<file path="src/rtl/bit_entry_ctrl.sv">
// Button front-end: two-flop sync, debounce, press detection, arbitration and a bit FIFO
// feeding the sequence detector, with a post-match lockout window.
module bit_entry_ctrl #(
    parameter int DEBOUNCE_CYCLES = 250000,
    parameter int FIFO_DEPTH      = 4,
    parameter int LOCK_CYCLES     = 50000000
) (
    input  logic                          CLK,
    input  logic                          RESET,
    input  logic                          ONE,
    input  logic                          ZERO,
    input  logic                          CLEAR,
    input  logic                          MATCH,
    output logic                          BIT_VALID,
    output logic                          BIT_DATA,
    input  logic                          BIT_READY,
    output logic [$clog2(FIFO_DEPTH):0]   COUNT,
    output logic                          COLLISION,
    output logic                          OVERFLOW,
    output logic                          LOCKED
);

    localparam int PW  = $clog2(FIFO_DEPTH);
    localparam int CW  = PW + 1;
    localparam int DCW = (DEBOUNCE_CYCLES > 1) ? $clog2(DEBOUNCE_CYCLES) : 1;
    localparam int LCW = (LOCK_CYCLES > 1) ? $clog2(LOCK_CYCLES) : 1;

    localparam logic [CW-1:0]  FULL_CNT  = CW'(FIFO_DEPTH);
    localparam logic [DCW-1:0] DEB_LAST  = DCW'(DEBOUNCE_CYCLES - 1);
    localparam logic [LCW-1:0] LOCK_LAST = LCW'(LOCK_CYCLES - 1);

    typedef enum logic [0:0] {
        ST_RUN  = 1'b0,
        ST_LOCK = 1'b1
    } state_t;

    // Button vectors: index 0 = ZERO, index 1 = ONE
    logic [1:0]     meta_r;
    logic [1:0]     sync_r;
    logic [1:0]     deb_r;
    logic [1:0]     deb_d_r;
    logic [DCW-1:0] deb_cnt_r [2];

    state_t         state_r;
    logic [LCW-1:0] lock_cnt_r;
    logic           mem_r [FIFO_DEPTH];
    logic [PW-1:0]  wr_ptr_r;
    logic [PW-1:0]  rd_ptr_r;
    logic [CW-1:0]  count_r;
    logic           valid_r;
    logic           data_r;
    logic           collision_r;
    logic           overflow_r;
    logic           locked_r;

    logic           zero_press_s;
    logic           one_press_s;
    logic           ev_valid_s;
    logic           ev_bit_s;
    logic           run_s;
    logic           full_s;
    logic           pop_s;
    logic           push_s;
    logic           drop_s;
    logic           coll_s;
    logic [PW-1:0]  next_rd_s;
    logic [CW-1:0]  count_nxt_s;
    logic           head_s;

    // Two-flop synchroniser for the raw asynchronous buttons
    always_ff @(posedge CLK or posedge RESET) begin
        if (RESET) begin
            meta_r <= 2'b00;
            sync_r <= 2'b00;
        end else begin
            meta_r <= {ONE, ZERO};
            sync_r <= meta_r;
        end
    end

    // Per-button debounce counter; the level flips after DEBOUNCE_CYCLES differing samples
    always_ff @(posedge CLK or posedge RESET) begin
        if (RESET) begin
            deb_r   <= 2'b00;
            deb_d_r <= 2'b00;
            for (int i = 0; i < 2; i++) begin
                deb_cnt_r[i] <= '0;
            end
        end else begin
            deb_d_r <= deb_r;
            for (int i = 0; i < 2; i++) begin
                if (sync_r[i] == deb_r[i]) begin
                    deb_cnt_r[i] <= '0;
                end else if (deb_cnt_r[i] == DEB_LAST) begin
                    deb_r[i]     <= ~deb_r[i];
                    deb_cnt_r[i] <= '0;
                end else begin
                    deb_cnt_r[i] <= deb_cnt_r[i] + DCW'(1'b1);
                end
            end
        end
    end

    // Event arbitration and FIFO next-state computation
    always_comb begin
        zero_press_s = deb_r[0] & ~deb_d_r[0];
        one_press_s  = deb_r[1] & ~deb_d_r[1];
        ev_valid_s   = zero_press_s | one_press_s;
        ev_bit_s     = ~zero_press_s;
        run_s        = (state_r == ST_RUN) && !CLEAR && !MATCH;
        full_s       = (count_r == FULL_CNT);
        pop_s        = BIT_READY && (count_r != '0);
        push_s       = run_s && ev_valid_s && (!full_s || pop_s);
        drop_s       = run_s && ev_valid_s && full_s && !pop_s;
        coll_s       = run_s && zero_press_s && one_press_s;
        next_rd_s    = pop_s ? (rd_ptr_r + PW'(1'b1)) : rd_ptr_r;
        case ({push_s, pop_s})
            2'b10:   count_nxt_s = count_r + CW'(1'b1);
            2'b01:   count_nxt_s = count_r - CW'(1'b1);
            default: count_nxt_s = count_r;
        endcase
        // A bit written this cycle into the new head slot bypasses the array
        if (push_s && (wr_ptr_r == next_rd_s)) begin
            head_s = ev_bit_s;
        end else begin
            head_s = mem_r[next_rd_s];
        end
    end

    // RUN/LOCK state machine with FIFO storage and registered outputs
    always_ff @(posedge CLK or posedge RESET) begin
        if (RESET) begin
            state_r     <= ST_RUN;
            lock_cnt_r  <= '0;
            wr_ptr_r    <= '0;
            rd_ptr_r    <= '0;
            count_r     <= '0;
            valid_r     <= 1'b0;
            data_r      <= 1'b0;
            collision_r <= 1'b0;
            overflow_r  <= 1'b0;
            locked_r    <= 1'b0;
            for (int i = 0; i < FIFO_DEPTH; i++) begin
                mem_r[i] <= 1'b0;
            end
        end else if (CLEAR) begin
            state_r     <= ST_RUN;
            lock_cnt_r  <= '0;
            wr_ptr_r    <= '0;
            rd_ptr_r    <= '0;
            count_r     <= '0;
            valid_r     <= 1'b0;
            collision_r <= 1'b0;
            overflow_r  <= 1'b0;
            locked_r    <= 1'b0;
        end else begin
            case (state_r)
                ST_RUN: begin
                    if (MATCH) begin
                        state_r     <= ST_LOCK;
                        lock_cnt_r  <= '0;
                        wr_ptr_r    <= '0;
                        rd_ptr_r    <= '0;
                        count_r     <= '0;
                        valid_r     <= 1'b0;
                        collision_r <= 1'b0;
                        overflow_r  <= 1'b0;
                        locked_r    <= 1'b1;
                    end else begin
                        if (push_s) begin
                            mem_r[wr_ptr_r] <= ev_bit_s;
                            wr_ptr_r        <= wr_ptr_r + PW'(1'b1);
                        end
                        rd_ptr_r    <= next_rd_s;
                        count_r     <= count_nxt_s;
                        valid_r     <= (count_nxt_s != '0);
                        data_r      <= (count_nxt_s != '0) ? head_s : data_r;
                        collision_r <= coll_s;
                        overflow_r  <= drop_s;
                        locked_r    <= 1'b0;
                    end
                end
                ST_LOCK: begin
                    collision_r <= 1'b0;
                    overflow_r  <= 1'b0;
                    if (MATCH) begin
                        lock_cnt_r <= '0;
                        locked_r   <= 1'b1;
                    end else if (lock_cnt_r == LOCK_LAST) begin
                        state_r    <= ST_RUN;
                        lock_cnt_r <= '0;
                        locked_r   <= 1'b0;
                    end else begin
                        lock_cnt_r <= lock_cnt_r + LCW'(1'b1);
                        locked_r   <= 1'b1;
                    end
                end
                default: begin
                    state_r     <= ST_RUN;
                    lock_cnt_r  <= '0;
                    wr_ptr_r    <= '0;
                    rd_ptr_r    <= '0;
                    count_r     <= '0;
                    valid_r     <= 1'b0;
                    collision_r <= 1'b0;
                    overflow_r  <= 1'b0;
                    locked_r    <= 1'b0;
                end
            endcase
        end
    end

    assign BIT_VALID = valid_r;
    assign BIT_DATA  = data_r;
    assign COUNT     = count_r;
    assign COLLISION = collision_r;
    assign OVERFLOW  = overflow_r;
    assign LOCKED    = locked_r;

endmodule

</file>
<file path="config.mk">
export PLATFORM = asap7
export DESIGN_NAME = bit_entry_ctrl
export DESIGN_NICKNAME = d
export VERILOG_FILES = /design/src/rtl/bit_entry_ctrl.sv
export SDC_FILE = /design/constraint.sdc
export NUM_CORES = 1
export LEC_CHECK = 0
export ABC_AREA = 1
export BUFFER_PORTS_ARGS = -buffer_cell BUFx2_ASAP7_75t_R
export CAP_MARGIN = 20
export CORE_MARGIN = 1.5
export CORE_UTILIZATION = 30
export CORNER = WC
export DETAILED_ROUTE_END_ITERATION = 8
export HOLD_SLACK_MARGIN = 5.0
export SYNTH_ARGS = -nofsm -noshare
export SYNTH_HDL_FRONTEND = slang
export SYNTH_SLANG_ARGS = --single-unit
</file>
<file path="constraint.sdc">
# times in ps, capacitances in fF
create_clock -name CLK -period 580 [get_ports CLK]
set_input_delay 58 -clock CLK [delete_from_list [all_inputs] [get_ports CLK]]
set_output_delay 58 -clock CLK [all_outputs]
set_load 1 [all_outputs]
</file>
==> impl_metrics.env, run 1 <==
export IMPL_clock_sinks=86
export IMPL_synth_simple_gate_area_share=0.274
export IMPL_totalWireLength_um=1170
export IMPL_grt_start_max_net_pins=70
export IMPL_synthCells=512
export IMPL_clock_power_share=0.460
export IMPL_layout_filler_cell_count=1174
export IMPL_cp_slowest_cell="DFFASRHQNx1_ASAP7_75t_R"
export IMPL_synth_compound_area_frac=0.149
export IMPL_avg_wl_per_cell_um=1.57
export IMPL_place_port_buffers=14
export IMPL_final_setup_viol_count=0
export IMPL_p_int_mw=0.118
export IMPL_first_global_vias=4208
export IMPL_timing_hold_worst_class="input port to asynchronous set/reset pin"
export IMPL_cts_path_max_buffers=2
export IMPL_ys_seq_area_frac=0.442
export IMPL_synth_top_area_cell="DFFASRHQNx1_ASAP7_75t_R"
export IMPL_layout_min_cycle_time_ps=538
export IMPL_reg2reg_depth=10
export IMPL_floorplan_die_width_um=18.7
export IMPL_tritoncts_num_buffers=9
export IMPL_cp_num_buf_inv=1
export IMPL_synth_top_cells_by_area="DFFASRHQNx1_ASAP7_75t_R (44%), NOR2x1_ASAP7_75t_R (6.3%), NAND2x1_ASAP7_75t_R (6.1%)"
export IMPL_finClkSkew_ps=6.43
export IMPL_layout_nets=630
export IMPL_initial_core_util=0.306
export IMPL_worst_skew_pair_late_latency_ps=95
export IMPL_power_net_switching_mw=0.0609
export IMPL_finalMaxSlewViolations=0
export IMPL_achievable_frequency_ghz=1.86
export IMPL_critPathArrivalTime_ps=595
export IMPL_report_final_hold_viol_count=0
export IMPL_syn_mean_instance_area_um2=0.144
export IMPL_peak_supply_drop_mv=1.12
export IMPL_cts_clk_slew_worst_paths_ps=40
export IMPL_worst_ep_required_time_ps=637
export IMPL_layout_common_cells="DFFASRHQNx1_ASAP7_75t_R (86), TIEHIx1_ASAP7_75t_R (86), INVx1_ASAP7_75t_R (73)"
export IMPL_final_layout_size_suffix_gt1_frac=0.203
export IMPL_globalRoute_totalOverflow=0
export IMPL_crit_cells=10
export IMPL_worst_case_hold_slack_ps=8.80
export IMPL_cpMostUsedCell="NOR2x1_ASAP7_75t_R"
export IMPL_antennaDiodeCount=0
export IMPL_critical_path_reg2reg_startpoint="lock_cnt_r[0]"
export IMPL_combPwrFrac=0.093
export IMPL_die_height_um=18.7
export IMPL_layout_area_overhead_vs_synth_pct=13.0
export IMPL_seq_power_share=0.447
export IMPL_crit_path_start_kind="flip-flop"
export IMPL_root_buffer="BUFx4_ASAP7_75t_R"
export IMPL_asyncSetResetFlopFracSynth=1.00
export IMPL_drt_pre_antenna_iters=3
export IMPL_cts_tree="built"
export IMPL_post_route_cell_area_um2=83.3
export IMPL_power_leakage_nw=815
export IMPL_worst_setup_path_startpoint="lock_cnt_r[0]"
export IMPL_preCtsSetupSlack_ps=47.8
export IMPL_slew_at_the_pin_closest_to_its_max_slew_limit_ps=258
export IMPL_drv_max_cap_violation_count=0
export IMPL_setup_worst_path_class="flip-flop to flip-flop"
export IMPL_yosys_cell_types_count=39
export IMPL_wire_length_of_the_first_global_routing_pass_um=1990
export IMPL_total_power_mw=0.180
export IMPL_cts_htree_levels=3
export IMPL_status="completed"
export IMPL_yosys_register_bits=86
export IMPL_top_level_ports=15
export IMPL_critPathCaptureType="flip-flop"
export IMPL_post_synthesis_instance_area_um2=73.7
export IMPL_sw_frac_of_total=0.339
export IMPL_critPathMaxFanout=11
export IMPL_design_die_area_um2=349
export IMPL_synth_top_flop_cell="DFFASRHQNx1_ASAP7_75t_R"
export IMPL_drt_iter0_markers=110
export IMPL_post_route_worst_setup_slack_ps=41.6
export IMPL_post_route_period_util=0.928
export IMPL_globalRouteTotalUtil=0.0429
export IMPL_synth_comb_area_leader="simple AND/OR/NAND/NOR gates"
export IMPL_postLayoutCoreUtil=0.345
export IMPL_drt_antenna_violating_nets=0
export IMPL_fin_tns_setup_ps=0
export IMPL_yosysWarnings=1
export IMPL_non_filler_instance_count_after_layout=741
export IMPL_critical_path_top_delay_family="simple AND/OR/NAND/NOR gates"
export IMPL_p_per_area_nw_per_um2=2160
export IMPL_number_of_instances_in_the_placed_design=719
export IMPL_core_um2=241
export IMPL_gpl_wtd_cong=0.540
export IMPL_post_cts_resized_instances=0
export IMPL_viasPerCell=6.08
export IMPL_synthXorXnorAreaFrac=0.0677
export IMPL_synth_adder_area_share=0
export IMPL_via_count=4503
export IMPL_maxSlewHeadroom=0.194
export IMPL_core_rowCount=57
export IMPL_critical_path_max_stage_delay_ps=114
export IMPL_dp_hpwl_um=863
export IMPL_dpl_instance_area_um2=81.1
export IMPL_critical_path_cell_sequence="NOR2x1, NAND2x1, NOR2x1, NAND2x1, NOR2x2, NAND3x1, OAI21x1, NOR2x1, INVx1, OAI22x1"
export IMPL_drc=0
export IMPL_netlist_area_leader_share=0.442
export IMPL_rsz0062_at_grt="false"
## worst paths after layout
check | endpoint | slack [ps]
min | deb_cnt_r[12] | 9
max in group asynchronous | deb_cnt_r[4] | 394
max | lock_cnt_r[13] | 42
min reg2reg | sync_r[1] | 69
max reg2reg | lock_cnt_r[13] | 42
min in group CLK | LOCKED | 13
## synthesized netlist by cell type, types with 3 or more instances
cell and number:
NOR2x2_ASAP7_75t_R 4, BUFx2_ASAP7_75t_R 7, OA21x2_ASAP7_75t_R 18, NAND3x1_ASAP7_75t_R 5, AO21x1_ASAP7_75t_R 17, AND4x1_ASAP7_75t_R 8, INVx1_ASAP7_75t_R 74, NOR3x1_ASAP7_75t_R 10
AO22x1_ASAP7_75t_R 6, XOR2x2_ASAP7_75t_R 19, AND3x1_ASAP7_75t_R 26, AOI21x1_ASAP7_75t_R 17, AND2x2_ASAP7_75t_R 17, NAND2x1_ASAP7_75t_R 51, OAI21x1_ASAP7_75t_R 25, XNOR2x2_ASAP7_75t_R 11
OR3x1_ASAP7_75t_R 13, DFFASRHQNx1_ASAP7_75t_R 86, NAND2x2_ASAP7_75t_R 6, OR4x1_ASAP7_75t_R 8, BUFx3_ASAP7_75t_R 3, OAI22x1_ASAP7_75t_R 9, NOR2x1_ASAP7_75t_R 53
## repair_timing
| action | in CTS | in global routing |
|---|---|---|
| hold endpoints to repair | 3 | 2 |
| setup buffers | 0 | 0 |
| hold buffers | 5 | 2 |
## layout make-up
type	count	area, um^2	area share
Clock buffer	11	1.30	0.0156
Tie cell	86	3.76	0.0452
Tap cell	114	3.32	0.0399
Sequential cell	86	32.6	0.392
Timing Repair Buffer	27	1.98	0.0238
Inverter	79	3.73	0.0448
Multi-Input combinational cell	334	36.2	0.435
Clock inverter	4	0.365	0.00438
## logic make-up (layout without fill, tap and decap cells)
| logic type | count (synthesis) | in the layout |
|---|---|---|
| other | 1 | 86 |
| xor gates and xnor gates | 31 | 31 |
| DFF | 86 | 86 |
| AOI/OAI and AO/OA | 97 | 97 |
| buffers and inverters | 91 | 121 |
| and+or+nand+nor | 206 | 206 |
## layer usage
metal | wire length [um] | GRT usage
M7 | 0 | 0
M6 | 0 | 0
M3 | 574 | 0.0836
M4 | 42 | 0.0108
M2 | 531 | 0.105
M5 | 18 | 0.00997
## power by group through the flow
| stage | logic, mW | clock network [mW] | registers (mW) |
|---|---|---|---|
| final | 0.0168 | 0.0826 | 0.0804 |
| after global routing | 0.0181 | 0.0889 | 0.0804 |
| after CTS | 0.0167 | 0.0850 | 0.0804 |
| after detailed placement | 0.0163 | 0 | 0.0830 |
| after global placement | 0.0162 | 0 | 0.0830 |
| after floorplan | 0.0136 | 0 | 0.0828 |
## state kept, by name (all words and copies together) (netlist names)
name        count
BIT_DATA        1
BIT_VALID       1
lock_cnt_r     26
rd_ptr_r        2
COUNT           3
wr_ptr_r        2
deb_d_r         2
OVERFLOW        1
COLLISION       1
deb_cnt_r      36
mem_r           4
sync_r          2
LOCKED          1
deb_r           2
meta_r          2
Power figures use the tool's default switching activity.
==> run 2: changes to the inputs <==
--- a/config.mk
+++ b/config.mk
@@ -12,7 +12,7 @@
 export CORE_UTILIZATION = 30
 export CORNER = WC
 export DETAILED_ROUTE_END_ITERATION = 8
-export HOLD_SLACK_MARGIN = 5.0
+export HOLD_SLACK_MARGIN = 12.0
 export SYNTH_ARGS = -nofsm -noshare
 export SYNTH_HDL_FRONTEND = slang
 export SYNTH_SLANG_ARGS = --single-unit
==> run 2 against run 1 <==
Effect of this change: flip-flop and latch count is the same; via count is 0.33% higher; power increased by 0.30%; die area unchanged; largest cell class unchanged; largest power group unchanged.
==> impl_metrics.env, run 2 (same netlist as run 1, synthesis figures left out) <==
export IMPL_status="completed"
export IMPL_layout_min_cycle_time_ps=537
export IMPL_layout_filler_cell_count=1176
export IMPL_tritoncts_num_buffers=9
export IMPL_cts_tree="built"
export IMPL_maxSlewHeadroom=0.196
export IMPL_layout_nets=632
export IMPL_grtUsagem3=0.0840
export IMPL_post_route_worst_setup_slack_ps=43.3
export IMPL_cts_path_max_buffers=2
export IMPL_crit_path_start_kind="flip-flop"
export IMPL_gr_max_usage_layer="M2"
export IMPL_antennaDiodeCount=0
export IMPL_drt_iter0_markers=107
export IMPL_drc=0
export IMPL_place_port_buffers=14
export IMPL_via_count=4518
export IMPL_design_die_area_um2=349
export IMPL_preCtsSetupSlack_ps=47.8
export IMPL_timing_hold_worst_class="input port to flip-flop"
export IMPL_slew_at_the_pin_closest_to_its_max_slew_limit_ps=257
export IMPL_post_cts_repair_setup_buffers=0
export IMPL_die_height_um=18.7
export IMPL_first_global_vias=4225
export IMPL_non_filler_instance_count_after_layout=743
export IMPL_top_level_ports=15
export IMPL_cpMostUsedCell="NOR2x1_ASAP7_75t_R"
export IMPL_layout_common_cells="DFFASRHQNx1_ASAP7_75t_R (86), TIEHIx1_ASAP7_75t_R (86), INVx1_ASAP7_75t_R (73)"
export IMPL_gpl_wtd_cong=0.540
export IMPL_number_of_instances_in_the_placed_design=719
export IMPL_critical_path_cell_sequence="NOR2x1, NAND2x1, NOR2x1, NAND2x1, NOR2x2, NAND3x1, OAI21x1, NOR2x1, INVx1, OAI22x1"
export IMPL_dp_hpwl_um=863
export IMPL_finClkSkew_ps=6.57
export IMPL_globalRoutem2Util=0.106
export IMPL_initial_core_util=0.306
export IMPL_cts_clk_slew_worst_paths_ps=40
export IMPL_setup_worst_path_class="flip-flop to flip-flop"
export IMPL_largestRegisters="deb_cnt_r (36), lock_cnt_r (26), mem_r (4)"
export IMPL_globalRoute_totalOverflow=0
export IMPL_cp_slowest_cell="DFFASRHQNx1_ASAP7_75t_R"
export IMPL_floorplan_die_width_um=18.7
export IMPL_top_register_by_number_of_flip_flops="deb_cnt_r"
export IMPL_drt_pre_antenna_iters=3
export IMPL_fin_tns_setup_ps=0
export IMPL_totalWireLength_um=1170
export IMPL_critPathCaptureType="flip-flop"
export IMPL_root_buffer="BUFx4_ASAP7_75t_R"
export IMPL_power_leakage_nw=817
export IMPL_final_layout_size_suffix_gt1_frac=0.205
export IMPL_wire_length_of_the_first_global_routing_pass_um=2000
export IMPL_critPathArrivalTime_ps=594
export IMPL_rsz0062_at_grt="false"
export IMPL_worst_ep_required_time_ps=637
export IMPL_layout_area_overhead_vs_synth_pct=13.2
export IMPL_ctsHoldBuffers=8
export IMPL_grt_start_max_net_pins=70
export IMPL_largest_register_ffs=36
export IMPL_final_setup_viol_count=0
export IMPL_achievable_frequency_ghz=1.86
export IMPL_peak_supply_drop_mv=1.13
export IMPL_globalRouteTotalUtil=0.0431
export IMPL_finalMaxSlewViolations=0
export IMPL_p_per_area_nw_per_um2=2160
export IMPL_worst_skew_pair_late_latency_ps=95
export IMPL_critical_path_max_stage_delay_ps=115
export IMPL_clock_sinks=86
export IMPL_post_route_period_util=0.925
export IMPL_cts_htree_levels=3
export IMPL_drt_antenna_violating_nets=0
export IMPL_avg_wl_per_cell_um=1.57
export IMPL_report_final_hold_viol_count=0
export IMPL_drv_max_cap_violation_count=0
export IMPL_viasPerCell=6.08
export IMPL_groute_layer_m4_usage=0.0106
export IMPL_critPathMaxFanout=11
export IMPL_core_um2=241
export IMPL_post_cts_resized_instances=0
export IMPL_core_rowCount=57
## run 2: cell count changes in the layout (fill, tap and decap cells not counted)
cell               before  now
BUFx2_ASAP7_75t_R      26   28
## run 2: per-layer routing
metal,wire length (um),part of all wire
M2,535,0.46
M3,572,0.49
M6,0,0
M5,18,0.015
M7,0,0
M4,40,0.034
## run 2: final timing paths
kind	depth (start not counted)	slack, ps	startpoint	to
max	10	43	lock_cnt_r[0]	lock_cnt_r[13]
min	3	28	CLEAR	rd_ptr_r[0]
max reg2reg	10	43	lock_cnt_r[0]	lock_cnt_r[13]
min reg2reg	1	68	meta_r[1]	sync_r[1]
max in group asynchronous	4	368	RESET	deb_cnt_r[4]
min in group asynchronous	3	35	RESET	deb_cnt_r[12]
## run 2: cell type report
cell class                      instances  area (um^2)  area share
Clock buffer                           11         1.30      0.0156
Clock inverter                          4        0.365     0.00437
Inverter                               79         3.73      0.0448
Multi-Input combinational cell        334         36.2       0.434
Sequential cell                        86         32.6       0.391
Tap cell                              114         3.32      0.0399
Tie cell                               86         3.76      0.0451
Timing Repair Buffer                   29         2.13      0.0255
## run 2: worst max-delay path, delay by kind of cell (launching register included)
| family | cells | cell delay (ps) |
|---|---|---|
| AOI/OAI and AO/OA | 2 | 73 |
| DFF | 1 | 115 |
| and+or+nand+nor | 7 | 229 |
| buffers and inverters | 1 | 80 |
## run 2: stage by stage
stage,total power [mW],instance area [um^2],util,hold slack [ps]
after global placement,0.0992,81.1,0.336,64.9
final,0.180,83.4,0.346,27.6
after floorplan,0.0963,77.4,-,39.1
after CTS,0.182,83.3,0.346,18.8
after detailed placement,0.0992,81.1,0.336,65.0
after global routing,0.188,83.4,0.346,23.0
## run 2: power by group
| part | internal, mW | total, mW | switching, mW |
|---|---|---|---|
| combinational | 0.00395 | 0.0170 | 0.0124 |
| clock | 0.0351 | 0.0830 | 0.0478 |
| sequential | 0.0791 | 0.0804 | 0.00113 |
| total | 0.118 | 0.180 | 0.0613 |
==> run 3: changes to the inputs <==
--- a/config.mk
+++ b/config.mk
@@ -11,6 +11,7 @@
 export CORE_MARGIN = 1.5
 export CORE_UTILIZATION = 30
 export CORNER = WC
+export CTS_BUF_LIST = BUFx16f_ASAP7_75t_R
 export DETAILED_ROUTE_END_ITERATION = 8
 export HOLD_SLACK_MARGIN = 12.0
 export SYNTH_ARGS = -nofsm -noshare
==> run 3 against run 2 <==
Effect of this change: clock-buffer cell count decreased by 2; worst setup slack better by 0.89 ps; clock skew down 1.6 ps.
==> impl_metrics.env, run 3 (same netlist as run 1, synthesis figures left out) <==
export IMPL_preCtsSetupSlack_ps=47.8
export IMPL_final_setup_viol_count=0
export IMPL_layout_min_cycle_time_ps=536
export IMPL_maxSlewHeadroom=0.195
export IMPL_drt_pre_antenna_iters=4
export IMPL_slew_at_the_pin_closest_to_its_max_slew_limit_ps=258
export IMPL_worst_skew_pair_late_latency_ps=66
export IMPL_layout_nets=625
export IMPL_crit_cells=10
export IMPL_cts_clk_slew_worst_paths_ps=17
export IMPL_cts_tree="built"
export IMPL_drv_max_cap_violation_count=0
export IMPL_peak_supply_drop_mv=1.81
export IMPL_layout_common_cells="DFFASRHQNx1_ASAP7_75t_R (86), TIEHIx1_ASAP7_75t_R (86), INVx1_ASAP7_75t_R (73)"
export IMPL_top_level_ports=15
export IMPL_tritoncts_num_buffers=9
export IMPL_hold_path_cell_count=2
export IMPL_critPathArrivalTime_ps=559
export IMPL_design_die_area_um2=349
export IMPL_layout_area_overhead_vs_synth_pct=14.8
export IMPL_cts_htree_levels=3
export IMPL_dp_hpwl_um=863
export IMPL_worst_ep_required_time_ps=603
export IMPL_finClkSkew_ps=4.96
export IMPL_crit_path_start_kind="flip-flop"
export IMPL_critical_path_top_delay_family="simple AND/OR/NAND/NOR gates"
export IMPL_via_count=4507
export IMPL_status="completed"
export IMPL_critical_path_cell_sequence="NOR2x1, NAND2x1, NOR2x1, NAND2x1, NOR2x2, NAND3x1, OAI21x1, NOR2x1, INVx1, OAI22x1"
export IMPL_top_register_by_number_of_flip_flops="deb_cnt_r"
export IMPL_drt_antenna_violating_nets=0
export IMPL_rsz0062_at_grt="false"
export IMPL_largest_register_ffs=36
export IMPL_m3_length_um=574
export IMPL_report_final_hold_viol_count=0
export IMPL_core_rowCount=57
export IMPL_final_layout_size_suffix_gt1_frac=0.196
export IMPL_setup_worst_path_class="flip-flop to flip-flop"
export IMPL_ctsHoldBuffers=2
export IMPL_viasPerCell=6.12
export IMPL_globalRouteTotalUtil=0.0431
export IMPL_cpMostUsedCell="NOR2x1_ASAP7_75t_R"
export IMPL_wire_length_of_the_first_global_routing_pass_um=2000
export IMPL_root_buffer="BUFx16f_ASAP7_75t_R"
export IMPL_post_cts_repair_setup_buffers=0
export IMPL_initial_core_util=0.306
export IMPL_cp_num_buf_inv=1
export IMPL_area_sequential_um2=32.6
export IMPL_largestRegisters="deb_cnt_r (36), lock_cnt_r (26), mem_r (4)"
export IMPL_fin_tns_setup_ps=0
export IMPL_detail_route_wirelength_m2_um=529
export IMPL_drt_iter0_markers=99
export IMPL_first_global_vias=4215
export IMPL_avg_wl_per_cell_um=1.58
export IMPL_timing_hold_worst_class="input port to flip-flop"
export IMPL_post_cts_resized_instances=0
export IMPL_post_route_worst_setup_slack_ps=44.2
export IMPL_power_leakage_nw=853
export IMPL_post_route_period_util=0.924
export IMPL_wl_m4_um=47
export IMPL_critical_path_max_stage_delay_ps=106
export IMPL_reg2reg_depth=10
export IMPL_die_height_um=18.7
export IMPL_p_per_area_nw_per_um2=2860
export IMPL_highest_layer="M5"
export IMPL_core_um2=241
export IMPL_multiInputGateArea_um2=36.2
export IMPL_cts_path_max_buffers=2
export IMPL_achievable_frequency_ghz=1.87
export IMPL_gpl_wtd_cong=0.540
export IMPL_cp_slowest_cell="DFFASRHQNx1_ASAP7_75t_R"
export IMPL_globalRoute_totalOverflow=0
export IMPL_layout_filler_cell_count=1169
export IMPL_critPathMaxFanout=11
export IMPL_drc=0
export IMPL_critPathCaptureType="flip-flop"
export IMPL_totalWireLength_um=1170
export IMPL_finalMaxSlewViolations=0
export IMPL_grt_start_max_net_pins=70
export IMPL_place_port_buffers=14
export IMPL_floorplan_die_width_um=18.7
export IMPL_clock_sinks=86
export IMPL_antennaDiodeCount=0
-- run 3: cell types whose count changed in the layout (fill, tap and decap cells not counted), sizes merged --
cell  delta
BUF      -9
INV      +2
-- run 3: report_power, final --
part	switching (mW)	total (mW)	internal (mW)	leakage, nW
clock network	0.0572	0.144	0.0868	71.1
logic	0.0123	0.0163	0.00346	620
registers	0.00113	0.0815	0.0802	162
-- run 3: layout make-up --
cell class	instances	share of cell area
inverter	79	0.0441
timing repair buffer	22	0.0191
multi-input combinational	334	0.428
sequential	86	0.385
tap	114	0.0393
clock inverter	6	0.00569
clock buffer	9	0.0341
tie	86	0.0445
-- run 3: metrics by stage --
| step | power (mW) | instances | cell area, um^2 | hold slack (ps) | utilization |
|---|---|---|---|---|---|
| floorplan | 0.0963 | 597 | 77.4 | 39.1 | - |
| global placement | 0.0992 | 719 | 81.1 | 64.9 | 0.336 |
| detailed placement | 0.0992 | 719 | 81.1 | 65.0 | 0.336 |
| CTS | 0.244 | 736 | 84.6 | 17.7 | 0.351 |
| global route | 0.250 | 736 | 84.6 | 17.0 | 0.351 |
| finish | 0.242 | 736 | 84.6 | 20.0 | 0.351 |
-- run 3: worst paths after layout --
kind,endpoint,start,slack (ps)
setup / recovery,lock_cnt_r[14],lock_cnt_r[0],44
hold / removal,meta_r[0],ZERO,20
setup reg to reg,lock_cnt_r[14],lock_cnt_r[0],44
hold reg to reg,sync_r[0],meta_r[0],70
max in group asynchronous,deb_cnt_r[4],RESET,362
min in group asynchronous,deb_cnt_r[12],RESET,47
-- run 3: per-layer routing --
| layer | vias up | GRT usage |
|---|---|---|
| M1 | 1783 | - |
| M2 | 2599 | 0.105 |
| M3 | 115 | 0.0842 |
| M4 | 10 | 0.0129 |
| M5 | 0 | 0.00857 |
| M6 | 0 | 0 |
| M7 | - | 0 |
